<file path="src/rtl/store_pkg.sv">
// store_pkg: shared definitions for the store buffer.
// Holds the store-size encoding and the layout of one queued store entry.
package store_pkg;

    // Store size encoding presented by the MEM stage (2'b11 is illegal)
    localparam logic [1:0] SZ_BYTE = 2'b00;
    localparam logic [1:0] SZ_HALF = 2'b01;
    localparam logic [1:0] SZ_WORD = 2'b10;

    // One buffered store: word address, lane-aligned data and byte enables
    typedef struct packed {
        logic [29:0] waddr;
        logic [31:0] wdata;
        logic [3:0]  be;
    } sb_entry_t;

endpackage

</file>
<file path="src/rtl/store_lane_fmt.sv">
// store_lane_fmt: combinational store formatter.
// Replicates narrow store data across the word lanes, derives the byte
// enables from the low address bits and flags misaligned or illegal sizes.
module store_lane_fmt
    import store_pkg::*;
(
    input  logic [1:0]  addr_lo_i,
    input  logic [1:0]  size_i,
    input  logic [31:0] data_i,
    output logic [31:0] wdata_o,
    output logic [3:0]  be_o,
    output logic        err_o
);

    // Lane placement and legality for each store size
    always_comb begin
        wdata_o = '0;
        be_o    = '0;
        err_o   = 1'b0;
        case (size_i)
            SZ_BYTE: begin
                wdata_o = {4{data_i[7:0]}};
                be_o    = 4'b0001 << addr_lo_i;
            end
            SZ_HALF: begin
                wdata_o = {2{data_i[15:0]}};
                be_o    = addr_lo_i[1] ? 4'b1100 : 4'b0011;
                err_o   = addr_lo_i[0];
            end
            SZ_WORD: begin
                wdata_o = data_i;
                be_o    = 4'b1111;
                err_o   = |addr_lo_i;
            end
            default: begin
                err_o   = 1'b1;
            end
        endcase
    end

endmodule

</file>
<file path="src/rtl/store_buffer.sv">
// store_buffer: formats MEM-stage stores into word lanes and queues them in a
// small FIFO that drains to data memory over a req/gnt handshake.
// Optional feature macro: STORE_MERGE_EN -- a legal store hitting the tail
// entry's word (with at least two entries held) is merged into that entry.
module store_buffer
    import store_pkg::*;
#(
    parameter int DEPTH = 4
) (
    input  logic        clk,
    input  logic        rst_n,
    input  logic        st_valid,
    output logic        st_ready,
    input  logic [31:0] st_addr,
    input  logic [31:0] st_data,
    input  logic [1:0]  st_size,
    output logic        st_err,
    output logic        mem_req,
    input  logic        mem_gnt,
    output logic [31:0] mem_addr,
    output logic [31:0] mem_wdata,
    output logic [3:0]  mem_be,
    output logic        sb_empty
);

    localparam int PW = (DEPTH > 1) ? $clog2(DEPTH) : 1;
    localparam int CW = PW + 1;

    sb_entry_t       entries_q [DEPTH];
    logic [PW-1:0]   head_q, head_d;
    logic [PW-1:0]   tail_q, tail_d;
    logic [CW-1:0]   count_q, count_d;
    logic            st_err_q;

    logic [31:0]     fmt_wdata;
    logic [3:0]      fmt_be;
    logic            fmt_err;

    logic            full;
    logic            accept;
    logic            legal_acc;
    logic            push;
    logic            pop;
    sb_entry_t       new_entry;

    store_lane_fmt u_fmt (
        .addr_lo_i (st_addr[1:0]),
        .size_i    (st_size),
        .data_i    (st_data),
        .wdata_o   (fmt_wdata),
        .be_o      (fmt_be),
        .err_o     (fmt_err)
    );

    assign full      = (count_q == CW'(DEPTH));
    assign accept    = st_valid && st_ready;
    assign legal_acc = accept && !fmt_err;
    // A grant while empty is ignored
    assign pop       = (count_q != '0) && mem_gnt;

    assign new_entry.waddr = st_addr[31:2];
    assign new_entry.wdata = fmt_wdata;
    assign new_entry.be    = fmt_be;

`ifdef STORE_MERGE_EN
    logic [PW-1:0]   tail_prev;
    logic            merge_hit;
    logic            do_merge;
    sb_entry_t       merged_entry;

    // Tail entry sits one slot behind the write pointer
    assign tail_prev = tail_q - 1'b1;

    // Merge only when the tail is not the head currently offered to memory
    always_comb begin
        merge_hit = (count_q >= CW'(2)) &&
                    (entries_q[tail_prev].waddr == st_addr[31:2]);
        st_ready  = !full || merge_hit;
        do_merge  = legal_acc && merge_hit;
        push      = legal_acc && !merge_hit;
    end

    // New bytes overwrite their lanes; untouched lanes keep the old data
    always_comb begin
        merged_entry       = entries_q[tail_prev];
        merged_entry.be    = entries_q[tail_prev].be | fmt_be;
        for (int b = 0; b < 4; b++) begin
            if (fmt_be[b]) begin
                merged_entry.wdata[8*b +: 8] = fmt_wdata[8*b +: 8];
            end
        end
    end
`else
    // Every legal store takes its own slot; readiness is just "not full"
    always_comb begin
        st_ready = !full;
        push     = legal_acc;
    end
`endif

    // Pointer and occupancy next-state
    always_comb begin
        head_d  = head_q;
        tail_d  = tail_q;
        count_d = count_q;
        if (push) begin
            tail_d = tail_q + 1'b1;
        end
        if (pop) begin
            head_d = head_q + 1'b1;
        end
        case ({push, pop})
            2'b10:   count_d = count_q + 1'b1;
            2'b01:   count_d = count_q - 1'b1;
            default: count_d = count_q;
        endcase
    end

    // FIFO state, entry storage and the registered error pulse
    always_ff @(posedge clk or negedge rst_n) begin
        if (!rst_n) begin
            head_q   <= '0;
            tail_q   <= '0;
            count_q  <= '0;
            st_err_q <= 1'b0;
            for (int i = 0; i < DEPTH; i++) begin
                entries_q[i] <= '0;
            end
        end else begin
            head_q   <= head_d;
            tail_q   <= tail_d;
            count_q  <= count_d;
            st_err_q <= accept && fmt_err;
            if (push) begin
                entries_q[tail_q] <= new_entry;
            end
`ifdef STORE_MERGE_EN
            if (do_merge) begin
                entries_q[tail_prev] <= merged_entry;
            end
`endif
        end
    end

    assign st_err    = st_err_q;
    assign mem_req   = (count_q != '0);
    assign sb_empty  = (count_q == '0);
    assign mem_addr  = {entries_q[head_q].waddr, 2'b00};
    assign mem_wdata = entries_q[head_q].wdata;
    assign mem_be    = entries_q[head_q].be;

endmodule

</file>
<file path="config.mk">
export PLATFORM = asap7
export DESIGN_NAME = store_buffer
export DESIGN_NICKNAME = d
export VERILOG_FILES = /design/src/rtl/store_pkg.sv /design/src/rtl/store_lane_fmt.sv /design/src/rtl/store_buffer.sv
export SDC_FILE = /design/constraint.sdc
export NUM_CORES = 1
export LEC_CHECK = 0
export ABC_AREA = 1
export CORE_ASPECT_RATIO = 1.25
export CORE_MARGIN = 3
export CORE_UTILIZATION = 45
export CORNER = BC
export DETAILED_ROUTE_END_ITERATION = 10
export DONT_BUFFER_PORTS = 1
export GPL_TIMING_DRIVEN = 1
export HOLD_SLACK_MARGIN = 5.0
export PLACE_DENSITY = 0.65
export SETUP_SLACK_MARGIN = 50.0
export SLEW_MARGIN = 0
export SYNTH_ARGS = -nofsm -noshare
export SYNTH_HDL_FRONTEND = slang
export SYNTH_SLANG_ARGS = --single-unit
</file>
<file path="constraint.sdc">
# times in ps, capacitances in fF
create_clock -name clk -period 285 [get_ports clk]
set_input_delay 14.25 -clock clk [delete_from_list [all_inputs] [get_ports clk]]
set_output_delay 14.25 -clock clk [all_outputs]
set_load 0.5 [all_outputs]
</file>
==> flow_summary.toml, run 1 <==
[routing]
drcViolationCount = 0
post_drt_via_cell_ratio = 7.168
routed_wl_um = 5403
dr.pass1.iters = 4
dr_wl_m3_um = 2817
detail_route.wirelength.m2_um = 1831
route.detailed.wl_per_inst_um = 2.489
wire_length_on_m4_um = 615
drtAntennaViolNets = 0
vias = 15562
first_iter_violations = 295

[sta]
finalSetupViolations = 0
final.min_clock_period_ps = 243.9
fin_skew_ps = 7.091
tns_ps = 0
count_of_endpoints_failing_hold_in_the_final_timing_report = 0
achievable-frequency_mhz = 4099
max_slew_margin_pct = -49.83
rsz_0062_raised_after_global_routing = "yes"
max_slew.worst_pin.slew_ps = 479.5
post-route-period-util_pct = 85.60
final_max_slew_viol_count = 98
layout_setup_ws_ps = 41.05

[floorplanning]
initial_core_util_pct = 46.00
fp.dieW_um = 25.16
rows = 87
floorplan.core_area_um2 = 449.0
io_pins = 142
fp.dieArea_um2 = 753.7
floorplan.die.height_um = 29.95

[clocking]
cts_tree = "done"
clock_tree.htree_level_count = 1
cts_inserted_buffers = 16
cts_root_buffer = "BUFx8_ASAP7_75t_R"
clock_latency_ps = 67
ctsLongestPathBuffers = 3
clk_pin_slew_ps = 15
numClockSinks = 272

[global_routing]
grt_start_max_net_pins = 149
groute.layer.m2.usage_pct = 17.54
grtUsageTotal_pct = 8.229
grt_pass1_vias = 13955
grt_overflow = 0
grt_first_pass_wirelength_um = 8005
grtUsagem4_pct = 2.711
globalRoutem3Util_pct = 17.91
globalRoute.busiestLayer = "M3"

[logic_synthesis]
synthesis.yosys.warnings = 1
main_combinational_cell_family_by_area_after_synthesis = "compound AO/OA/AOI/OAI gates"
synthCells = 1360
mappedNetlistArea_um2 = 206.6
synthTopCellsByArea = "DFFASRHQNx1_ASAP7_75t_R (50%), OAI21x1_ASAP7_75t_R (15%), NAND2x1_ASAP7_75t_R (14%), AO21x1_ASAP7_75t_R (12%), BUFx2_ASAP7_75t_R (2.6%)"
post_synth.cell_area_avg_um2 = 0.1519
post_synthesis_sequential_area_ratio_pct = 49.92
synthSimpleGateAreaFrac_pct = 16.85
postSynthRegisterBits = 272
dominant_cell_type_by_area_after_synthesis = "DFFASRHQNx1_ASAP7_75t_R"
synth-adder-area-share_pct = 0
synth.lib_cells_used.distinct = 24
synthXorXnorAreaFrac_pct = 0.4658
synth_compound_area_share_pct = 28.06
synth_top_cell_area_share_pct = 49.92

[worst_setup_path]
worst_path_cell_with_the_longest_stage_delay = "DFFASRHQNx1_ASAP7_75t_R"
crit_path_start_kind = "flip-flop"
critical_path_arrival_ps = 230
timing.critical_path.cells = "BUFx3 > BUFx12f > BUFx16f > AO21x1 > AO21x1 > NAND2x1"
critical_path_required_ps = 271
critical_path.top_delay_family = "buffers and inverters"
critical_path.endpoint_type = "output port"
crit_path_max_fanout = 16
critPathBufInv = 3
crit_path_frequent_cell = "AO21x1_ASAP7_75t_R"
setup.worst_path.class = "reg -> out"
slowest_delay_ps = 46

[place]
place_ws_ps = 33.07
routabilityCongestion = 0.5537
dp_hpwl_um = 3120
place_inst = 1739
port_buffers = 0

[final_layout]
final_cells = 2171
final_antenna_diode_count = 0
drive_gt1_share_pct = 25.99
mostFrequentLayoutCells = "BUFx2_ASAP7_75t_R (340), NAND2x1_ASAP7_75t_R (319), OAI21x1_ASAP7_75t_R (274)"
layout.cells.most_common = "BUFx2_ASAP7_75t_R"
layout.nets = 2057
fillCellCount = 2246
area.growth.synth_to_final_pct = 27.83

[status]
violations = "max-slew violations"
outcome = "complete, but fails checks"

[pwr]
vdd_ir_drop_max_mv = 8.972
power.density_mw_per_mm2 = 29150
p_leak_nw = 132.2

[worst_hold_path]
holdCritPathClass = "in -> reg"

[run]
cap_viol_max_count = 0
final cells by class:
class                      count  area (um2)  share of cell area [%]
sequential                   272       103.1                   39.05
timing repair buffer         443       40.94                   15.50
tie                          274       11.98                   4.539
timing repair inverter         3      0.3208                  0.1215
multi-input combinational    962       94.80                   35.90
clock buffer                  21       5.730                   2.170
tap                          174       5.074                   1.921
clock inverter                 7       1.254                  0.4749
inverter                      15      0.8456                  0.3202
registers in the layout, summed over array words and instances (netlist names):
name and flops:
tail_q 2, st_err 1, head_q 2, entries_q 264
count_q 3
power breakdown:
part	internal, mW	switching, mW
Clock	0.581	0.538
Sequential	2.48	0.587
Combinational	1.77	1.74
cell families (layout without fill, tap and decap cells):
group / count (synthesis) / after routing
AOI/OAI and AO/OA: 565 / 565
DFF: 272 / 272
and+or+nand+nor: 391 / 391
buffers and inverters: 124 / 489
other: 2 / 274
xor gates and xnor gates: 6 / 6
routing by layer:
layer	vias up	part of all wire, %
M6	0	0
M3	969	52
M1	5550	-
M5	0	2.5
M7	-	0
M2	8927	34
M4	116	11
worst paths after layout:
kind | startpoint | to | cells after the start | slack (ps)
worst max-delay path | head_q[1]$_DFFE_PN0P_ | mem_wdata[15] | 6 | 41
worst min-delay path | st_data[9] | entries_q[79]$_DFFE_PN0P_ | 6 | 9
worst max register to register | count_q[0]$_DFFE_PN0P_ | entries_q[142]$_DFFE_PN0P_ | 10 | 49
worst min register to register | entries_q[86]$_DFFE_PN0P_ | entries_q[86]$_DFFE_PN0P_ | 1 | 37
max in group asynchronous | rst_n | entries_q[143]$_DFFE_PN0P_ | 6 | 121
min in group asynchronous | rst_n | entries_q[95]$_DFFE_PN0P_ | 6 | 16
timing repair:
action / 4_1_cts / 5_1_grt
endpoints found under the setup margin: 286 / 162
pin swaps: 16 / 37
hold endpoints to repair: 544 / 1
cloned: 17 / 9
setup buffers: 21 / 15
hold buffers: 340 / 1
metrics by stage:
stage	hold WS, ps	cell area, um2	utilization [%]	power [mW]
2_1_floorplan	-2.654	218.5	-	5.483
6_report	8.892	264.1	58.81	7.696
5_1_grt	7.116	264.1	58.81	7.982
3_3_place_gp	5.432	219.6	48.90	5.878
4_1_cts	5.037	258.6	57.58	7.593
3_5_place_dp	5.343	219.6	48.90	5.922
cell usage after synthesis:
master	count
NAND2x1_ASAP7_75t_R	337
OAI21x1_ASAP7_75t_R	274
AO21x1_ASAP7_75t_R	273
DFFASRHQNx1_ASAP7_75t_R	272
BUFx2_ASAP7_75t_R	73
BUFx3_ASAP7_75t_R	27
AND3x1_ASAP7_75t_R	24
INVx1_ASAP7_75t_R	15
NOR2x1_ASAP7_75t_R	9
AO22x1_ASAP7_75t_R	8
BUFx6f_ASAP7_75t_R	8
OA21x2_ASAP7_75t_R	8
OR3x1_ASAP7_75t_R	8
XOR2x2_ASAP7_75t_R	6
NOR2x2_ASAP7_75t_R	5
NAND2x2_ASAP7_75t_R	3
AND2x2_ASAP7_75t_R	2
NAND3x1_ASAP7_75t_R	2
AOI21x1_ASAP7_75t_R	1
AOI22x1_ASAP7_75t_R	1
BUFx4f_ASAP7_75t_R	1
OR2x2_ASAP7_75t_R	1
TIEHIx1_ASAP7_75t_R	1
TIELOx1_ASAP7_75t_R	1
worst reg2reg max path: stages, from the launching register on:
cell	delay, ps
DFFASRHQNx1_ASAP7_75t_R	49
NAND2x2_ASAP7_75t_R	11
OAI21x1_ASAP7_75t_R	15
NOR2x2_ASAP7_75t_R	19
NAND2x2_ASAP7_75t_R	20
NOR2x2_ASAP7_75t_R	19
BUFx3_ASAP7_75t_R	24
BUFx6f_ASAP7_75t_R	21
NAND2x1_ASAP7_75t_R	29
BUFx2_ASAP7_75t_R	17
OAI21x1_ASAP7_75t_R	7
Note: power is estimated with default switching activity, not from simulation.
==> inputs of run 2 (changes only) <==
--- a/config.mk
+++ b/config.mk
@@ -5,7 +5,6 @@
 export SDC_FILE = /design/constraint.sdc
 export NUM_CORES = 1
 export LEC_CHECK = 0
-export ABC_AREA = 1
 export CORE_ASPECT_RATIO = 1.25
 export CORE_MARGIN = 3
 export CORE_UTILIZATION = 45
==> flow_summary.toml, run 2 <==
[final_layout]
drive_gt1_share_pct = 35.50
largest_register_ff_count = 264
fillCellCount = 2432
largest-register = "entries_q"
post-route-cell-area_um2 = 268.1
largestRegisters = "entries_q x264, count_q x3"
area.growth.synth_to_final_pct = 23.09
layout.cells.most_common = "BUFx2_ASAP7_75t_R"
mostFrequentLayoutCells = "BUFx2_ASAP7_75t_R (316), DFFASRHQNx1_ASAP7_75t_R (272), TIEHIx1_ASAP7_75t_R (272)"
final_antenna_diode_count = 0
layout.nets = 2139

[floorplanning]
initial_core_util_pct = 45.73
rows = 90
floorplan.core_area_um2 = 476.3
fp.dieArea_um2 = 785.7
fp.dieW_um = 25.68
floorplan.die.height_um = 30.60
io_pins = 142

[pwr]
power.density_mw_per_mm2 = 32310
p_leak_nw = 132.3
vdd_ir_drop_max_mv = 12.35

[status]
violations = "max-slew violations"
outcome = "complete, but fails checks"

[logic_synthesis]
synth-async-reset-ratio_pct = 100.0
synthesis.yosys.warnings = 1
synth_cell_count_leaders = "DFFASRHQNx1_ASAP7_75t_R (272), AO21x1_ASAP7_75t_R (240), OA21x2_ASAP7_75t_R (166)"
dominant_cell_type_by_area_after_synthesis = "DFFASRHQNx1_ASAP7_75t_R"
synth.lib_cells_used.distinct = 31
synth_most_common_cell = "DFFASRHQNx1_ASAP7_75t_R"
synthTopCellsByArea = "DFFASRHQNx1_ASAP7_75t_R (47%), AO21x1_ASAP7_75t_R (9.6%), OA21x2_ASAP7_75t_R (7.8%), OAI21x1_ASAP7_75t_R (6.2%), AND3x1_ASAP7_75t_R (3.7%)"
synth_top_cell_area_share_pct = 47.34
post_synthesis_sequential_area_ratio_pct = 47.34
synthFlopType = "DFFASRHQNx1_ASAP7_75t_R"
post_synth.cell_area_avg_um2 = 0.1436
synthCells = 1517
postSynthRegisterBits = 272
mappedNetlistArea_um2 = 217.8

[clocking]
clk_pin_slew_ps = 21
cts_tree = "done"
numClockSinks = 272
clock_latency_ps = 66
clock_tree.htree_level_count = 1
cts_inserted_buffers = 16
ctsLongestPathBuffers = 3
cts_root_buffer = "BUFx8_ASAP7_75t_R"

[worst_setup_path]
worst_path_cell_with_the_longest_stage_delay = "DFFASRHQNx1_ASAP7_75t_R"
slowest_delay_ps = 46
timing.critical_path.cells = "BUFx3 > BUFx6f > BUFx12f > BUFx16f > NAND2x2 > OA211x2 > AO21x1"
crit_path_max_fanout = 7
critical_path_required_ps = 271
setup.worst_path.class = "reg -> out"
critical_path_arrival_ps = 238
crit_path_start_kind = "flip-flop"
critical_path.endpoint_type = "output port"

[sta]
whs_ps = 7.364
fin_skew_ps = 5.796
rsz_0062_raised_after_global_routing = "yes"
final.min_clock_period_ps = 251.9
max_slew_margin_pct = -22.59
final_max_slew_viol_count = 56
tns_ps = 0
finalSetupViolations = 0
post-route-period-util_pct = 88.38
count_of_endpoints_failing_hold_in_the_final_timing_report = 0
max_slew.worst_pin.slew_ps = 392.3
achievable-frequency_mhz = 3970

[global_routing]
groute.layer.m2.usage_pct = 20.58
grtUsageTotal_pct = 8.943
globalRoute.busiestLayer = "M2"
grt_first_pass_wirelength_um = 9029
globalRoutem3Util_pct = 18.07
grt_pass1_vias = 15159
grtUsagem4_pct = 3.000
grt_start_max_net_pins = 273
grt_overflow = 0

[routing]
first_iter_violations = 442
drcViolationCount = 0
routed_wl_um = 6078
drtAntennaViolNets = 0
vias = 17055
post_drt_via_cell_ratio = 7.550
dr.pass1.iters = 4
route.detailed.wl_per_inst_um = 2.691

[worst_hold_path]
holdCritPathClass = "in -> reg"

[place]
dpl-instance-area_um2 = 229.8
port_buffers = 0
dp_hpwl_um = 3478
routabilityCongestion = 0.5527

[run]
cap_viol_max_count = 0
==> run 2: timing repair <==
item                                    in CTS  in global routing
pin swaps                                    8                 17
setup buffers                               11                 13
hold endpoints to repair                   542                118
gates resized for setup                     40                 10
gates cloned                                15                  2
endpoints found under the setup margin     271                244
hold buffers                               307                  6
==> run 2: cells by family (layout without fill, tap and decap cells) <==
group	Yosys count	in the layout	synth area share (%)
XOR/XNOR	6	6	0.4418
AND/OR/NAND/NOR	286	286	11.72
flip-flops	272	272	47.34
other	2	274	0.04016
buffers and inverters	266	556	7.831
AO/OA/AOI/OAI	685	685	32.63
==> run 2: worst max-delay path, delay by kind of cell (launching register included) <==
family / cells / cell delay [ps]
buf+inv: 4 / 65
flops: 1 / 46
compound gates: 2 / 44
simple gates: 1 / 6
==> run 2: layout make-up <==
class	instances	area, um2	area share [%]
Clock buffer	25	6.401	2.387
Tie cell	274	11.98	4.470
Clock inverter	3	0.2624	0.09788
Multi-Input combinational cell	977	98.34	36.68
Sequential cell	272	103.1	38.46
Timing Repair Buffer	401	37.19	13.87
Inverter	127	5.584	2.083
Tap cell	180	5.249	1.958
==> run 2: worst paths after layout <==
path	startpoint	to	slack (ps)	cells past startpoint
setup / recovery	head_q[0]$_DFFE_PN0P_	mem_addr[27]	33	7
setup reg to reg	count_q[1]$_DFFE_PN0P_	entries_q[47]$_DFFE_PN0P_	53	6
hold reg to reg	entries_q[142]$_DFFE_PN0P_	entries_q[142]$_DFFE_PN0P_	38	1
max in group asynchronous	rst_n	entries_q[94]$_DFFE_PN0P_	59	6
min in group asynchronous	rst_n	entries_q[87]$_DFFE_PN0P_	9	5
hold / removal	st_data[4]	entries_q[8]$_DFFE_PN0P_	7	5
==> run 2: where the power goes <==
group / internal (mW) / switching (mW) / total (mW)
Combinational: 2.33 / 2.18 / 4.51
Clock: 0.632 / 0.525 / 1.16
Sequential: 2.51 / 0.482 / 3.00
Total: 5.48 / 3.18 / 8.66
==> run 2: metrics by stage <==
| stage | power (mW) | worst slack, ps | std cells | utilization, % |
|---|---|---|---|---|
| after floorplan | 6.431 | 67.23 | 1789 | - |
| after global placement | 6.896 | 34.05 | 1875 | 48.25 |
| after detailed placement | 6.938 | 31.65 | 1875 | 48.25 |
| after CTS | 8.602 | 38.28 | 2236 | 55.58 |
| after global routing | 8.977 | 29.15 | 2259 | 56.29 |
| final | 8.664 | 33.13 | 2259 | 56.29 |
==> run 2: metal layers <==
layer  wire (um)  vias up
M4           824      120
M1             -     6017
M2          2129     9699
M3          2950     1215
M7            12        -
M6             0        2
M5           160        2
==> inputs of run 3 (changes only) <==
==> constraint.sdc (replaced) <==
# times in ps, capacitances in fF
create_clock -name clk -period 320 [get_ports clk]
set_input_delay 16 -clock clk [delete_from_list [all_inputs] [get_ports clk]]
set_output_delay 16 -clock clk [all_outputs]
set_load 0.5 [all_outputs]
==> flow_summary.toml, run 3 (synthesis gave the netlist of run 2 again) <==
[place]
place_ws_ps = 39.67
routabilityCongestion = 0.5541
dp_hpwl_um = 3589
place_inst = 1880
port_buffers = 0

[run]
cap_viol_max_count = 0

[global_routing]
grt_pass1_vias = 15105
grtUsageTotal_pct = 8.532
grt_overflow = 0
grt_start_max_net_pins = 273
grt_first_pass_wirelength_um = 8689

[floorplanning]
io_pins = 142
initial_core_util_pct = 45.73
rows = 90
fp.dieW_um = 25.68
fp.dieArea_um2 = 785.7
floorplan.core_area_um2 = 476.3
floorplan.die.height_um = 30.60

[worst_setup_path]
timing.critical_path.cells = "BUFx6f > BUFx10 > NAND2x1 > OA211x2 > AO21x1"
crit_path_max_fanout = 62
critical_path.endpoint_type = "output port"
setup.worst_path.class = "reg -> out"
crit_path_start_kind = "flip-flop"
critical_path.top_delay_family = "flip-flops"
critPathBufInv = 2
critical_path_arrival_ps = 253
critical_path_required_ps = 304
slowest_delay_ps = 47
worst_path_cell_with_the_longest_stage_delay = "DFFASRHQNx1_ASAP7_75t_R"

[clocking]
clk_pin_slew_ps = 19
cts_tree = "done"
clock_latency_ps = 63
cts_inserted_buffers = 15
ctsLongestPathBuffers = 3
numClockSinks = 272
clock_tree.htree_level_count = 1
cts_root_buffer = "BUFx8_ASAP7_75t_R"

[sta]
post-route-period-util_pct = 84.18
achievable-frequency_mhz = 3712
tns_ps = 0
rsz_0062_raised_after_global_routing = "yes"
final_max_slew_viol_count = 0
max_slew.worst_pin.slew_ps = 305.9
finalSetupViolations = 0
count_of_endpoints_failing_hold_in_the_final_timing_report = 0
final.min_clock_period_ps = 269.4
fin_skew_ps = 5.441
layout_setup_ws_ps = 50.63
max_slew_margin_pct = 4.400

[routing]
drtAntennaViolNets = 0
route.detailed.wl_per_inst_um = 2.596
detail_route.wirelength.m2_um = 2030
wire_length_on_m4_um = 735
post_drt_via_cell_ratio = 7.546
dr.pass1.iters = 4
drcViolationCount = 0
routed_wl_um = 5825
first_iter_violations = 496
dr_wl_m3_um = 2906
vias = 16933

[final_layout]
largest-register = "entries_q"
drive_gt1_share_pct = 34.50
final_cells = 2244
largest_register_ff_count = 264
largestRegisters = "entries_q x264, count_q x3"
area.growth.synth_to_final_pct = 19.75
final_antenna_diode_count = 0
fillCellCount = 2503
layout.cells.most_common = "BUFx2_ASAP7_75t_R"
mostFrequentLayoutCells = "BUFx2_ASAP7_75t_R (326), DFFASRHQNx1_ASAP7_75t_R (272), TIEHIx1_ASAP7_75t_R (272)"
layout.nets = 2126

[pwr]
cellInternalPower_mw = 4.621
vdd_ir_drop_max_mv = 8.013
power.sequential.fraction_pct = 36.4
power.switching_mw = 2.742
power.density_mw_per_mm2 = 28230
power.combinational.fraction_pct = 51.0
share_clk_of_total_power_pct = 12.6
power_switching_share_pct = 37.24
p_leak_nw = 123.8

[status]
outcome = "completed"

[worst_hold_path]
holdCritPathClass = "in -> reg"
## run 3: metal layers
metal | GRT usage (%) | vias up | share of wire [%]
M7 | 0 | - | 0
M6 | 0 | 0 | 0
M5 | 1.612 | 0 | 2.6
M4 | 2.797 | 120 | 13
M3 | 17.80 | 1202 | 50
M2 | 19.16 | 9617 | 35
M1 | - | 5994 | -
## run 3: what timing repair did
item                       in CTS  in global routing
cloned                          1                  1
hold buffers                  321                  4
gates resized for setup         0                  4
setup endpoints to repair     198                 30
hold endpoints to repair      542                108
pin swaps                       1                  1
setup buffers                   6                  4
## run 3: worst paths after layout
path,startpoint,to,slack (ps),cells past startpoint
max,head_q[0]$_DFFE_PN0P_,mem_addr[15],51,5
min,st_size[1],entries_q[147]$_DFFE_PN0P_,6,4
max reg2reg,count_q[2]$_DFFE_PN0P_,entries_q[223]$_DFFE_PN0P_,54,9
min reg2reg,entries_q[141]$_DFFE_PN0P_,entries_q[141]$_DFFE_PN0P_,38,1
max in group asynchronous,rst_n,st_err$_DFF_PN0_,211,5
min in group asynchronous,rst_n,entries_q[124]$_DFFE_PN0P_,10,5
## run 3: cell type report
type	count	area, um2	area share [%]
Sequential cell	272	103.1	39.53
Multi-Input combinational cell	979	98.17	37.63
Timing Repair Buffer	387	31.03	11.89
Tie cell	274	11.98	4.595
Inverter	127	5.555	2.130
Clock buffer	21	5.395	2.068
Tap cell	180	5.249	2.012
Clock inverter	4	0.3645	0.1397
## run 3: worst reg2reg max path, delay by kind of cell (launching register included)
kind                   cells  stage delay [ps]
AOI/OAI and AO/OA          2               41
buffers and inverters      6              133
DFF                        1               54
and+or+nand+nor            1               26
## run 3: power groups by stage
| stage | clock network, mW | logic (mW) | registers [mW] |
|---|---|---|---|
| after floorplan | 0 | 3.09 | 2.64 |
| after global placement | 0 | 3.40 | 2.72 |
| after detailed placement | 0 | 3.42 | 2.73 |
| after CTS | 0.938 | 3.72 | 2.68 |
| after global routing | 0.970 | 3.96 | 2.71 |
| final | 0.930 | 3.76 | 2.68 |
## run 3: per-stage QoR
step / hold WS (ps) / area [um2] / total power, mW / util (%)
after global routing: 5.441 / 260.9 / 7.635 / 54.76
after floorplan: -0.9035 / 229.7 / 5.728 / -
after detailed placement: 15.24 / 229.0 / 6.152 / 48.07
after global placement: 15.27 / 229.0 / 6.113 / 48.07
final: 6.072 / 260.9 / 7.363 / 54.76
after CTS: -43.81 / 258.9 / 7.344 / 54.36
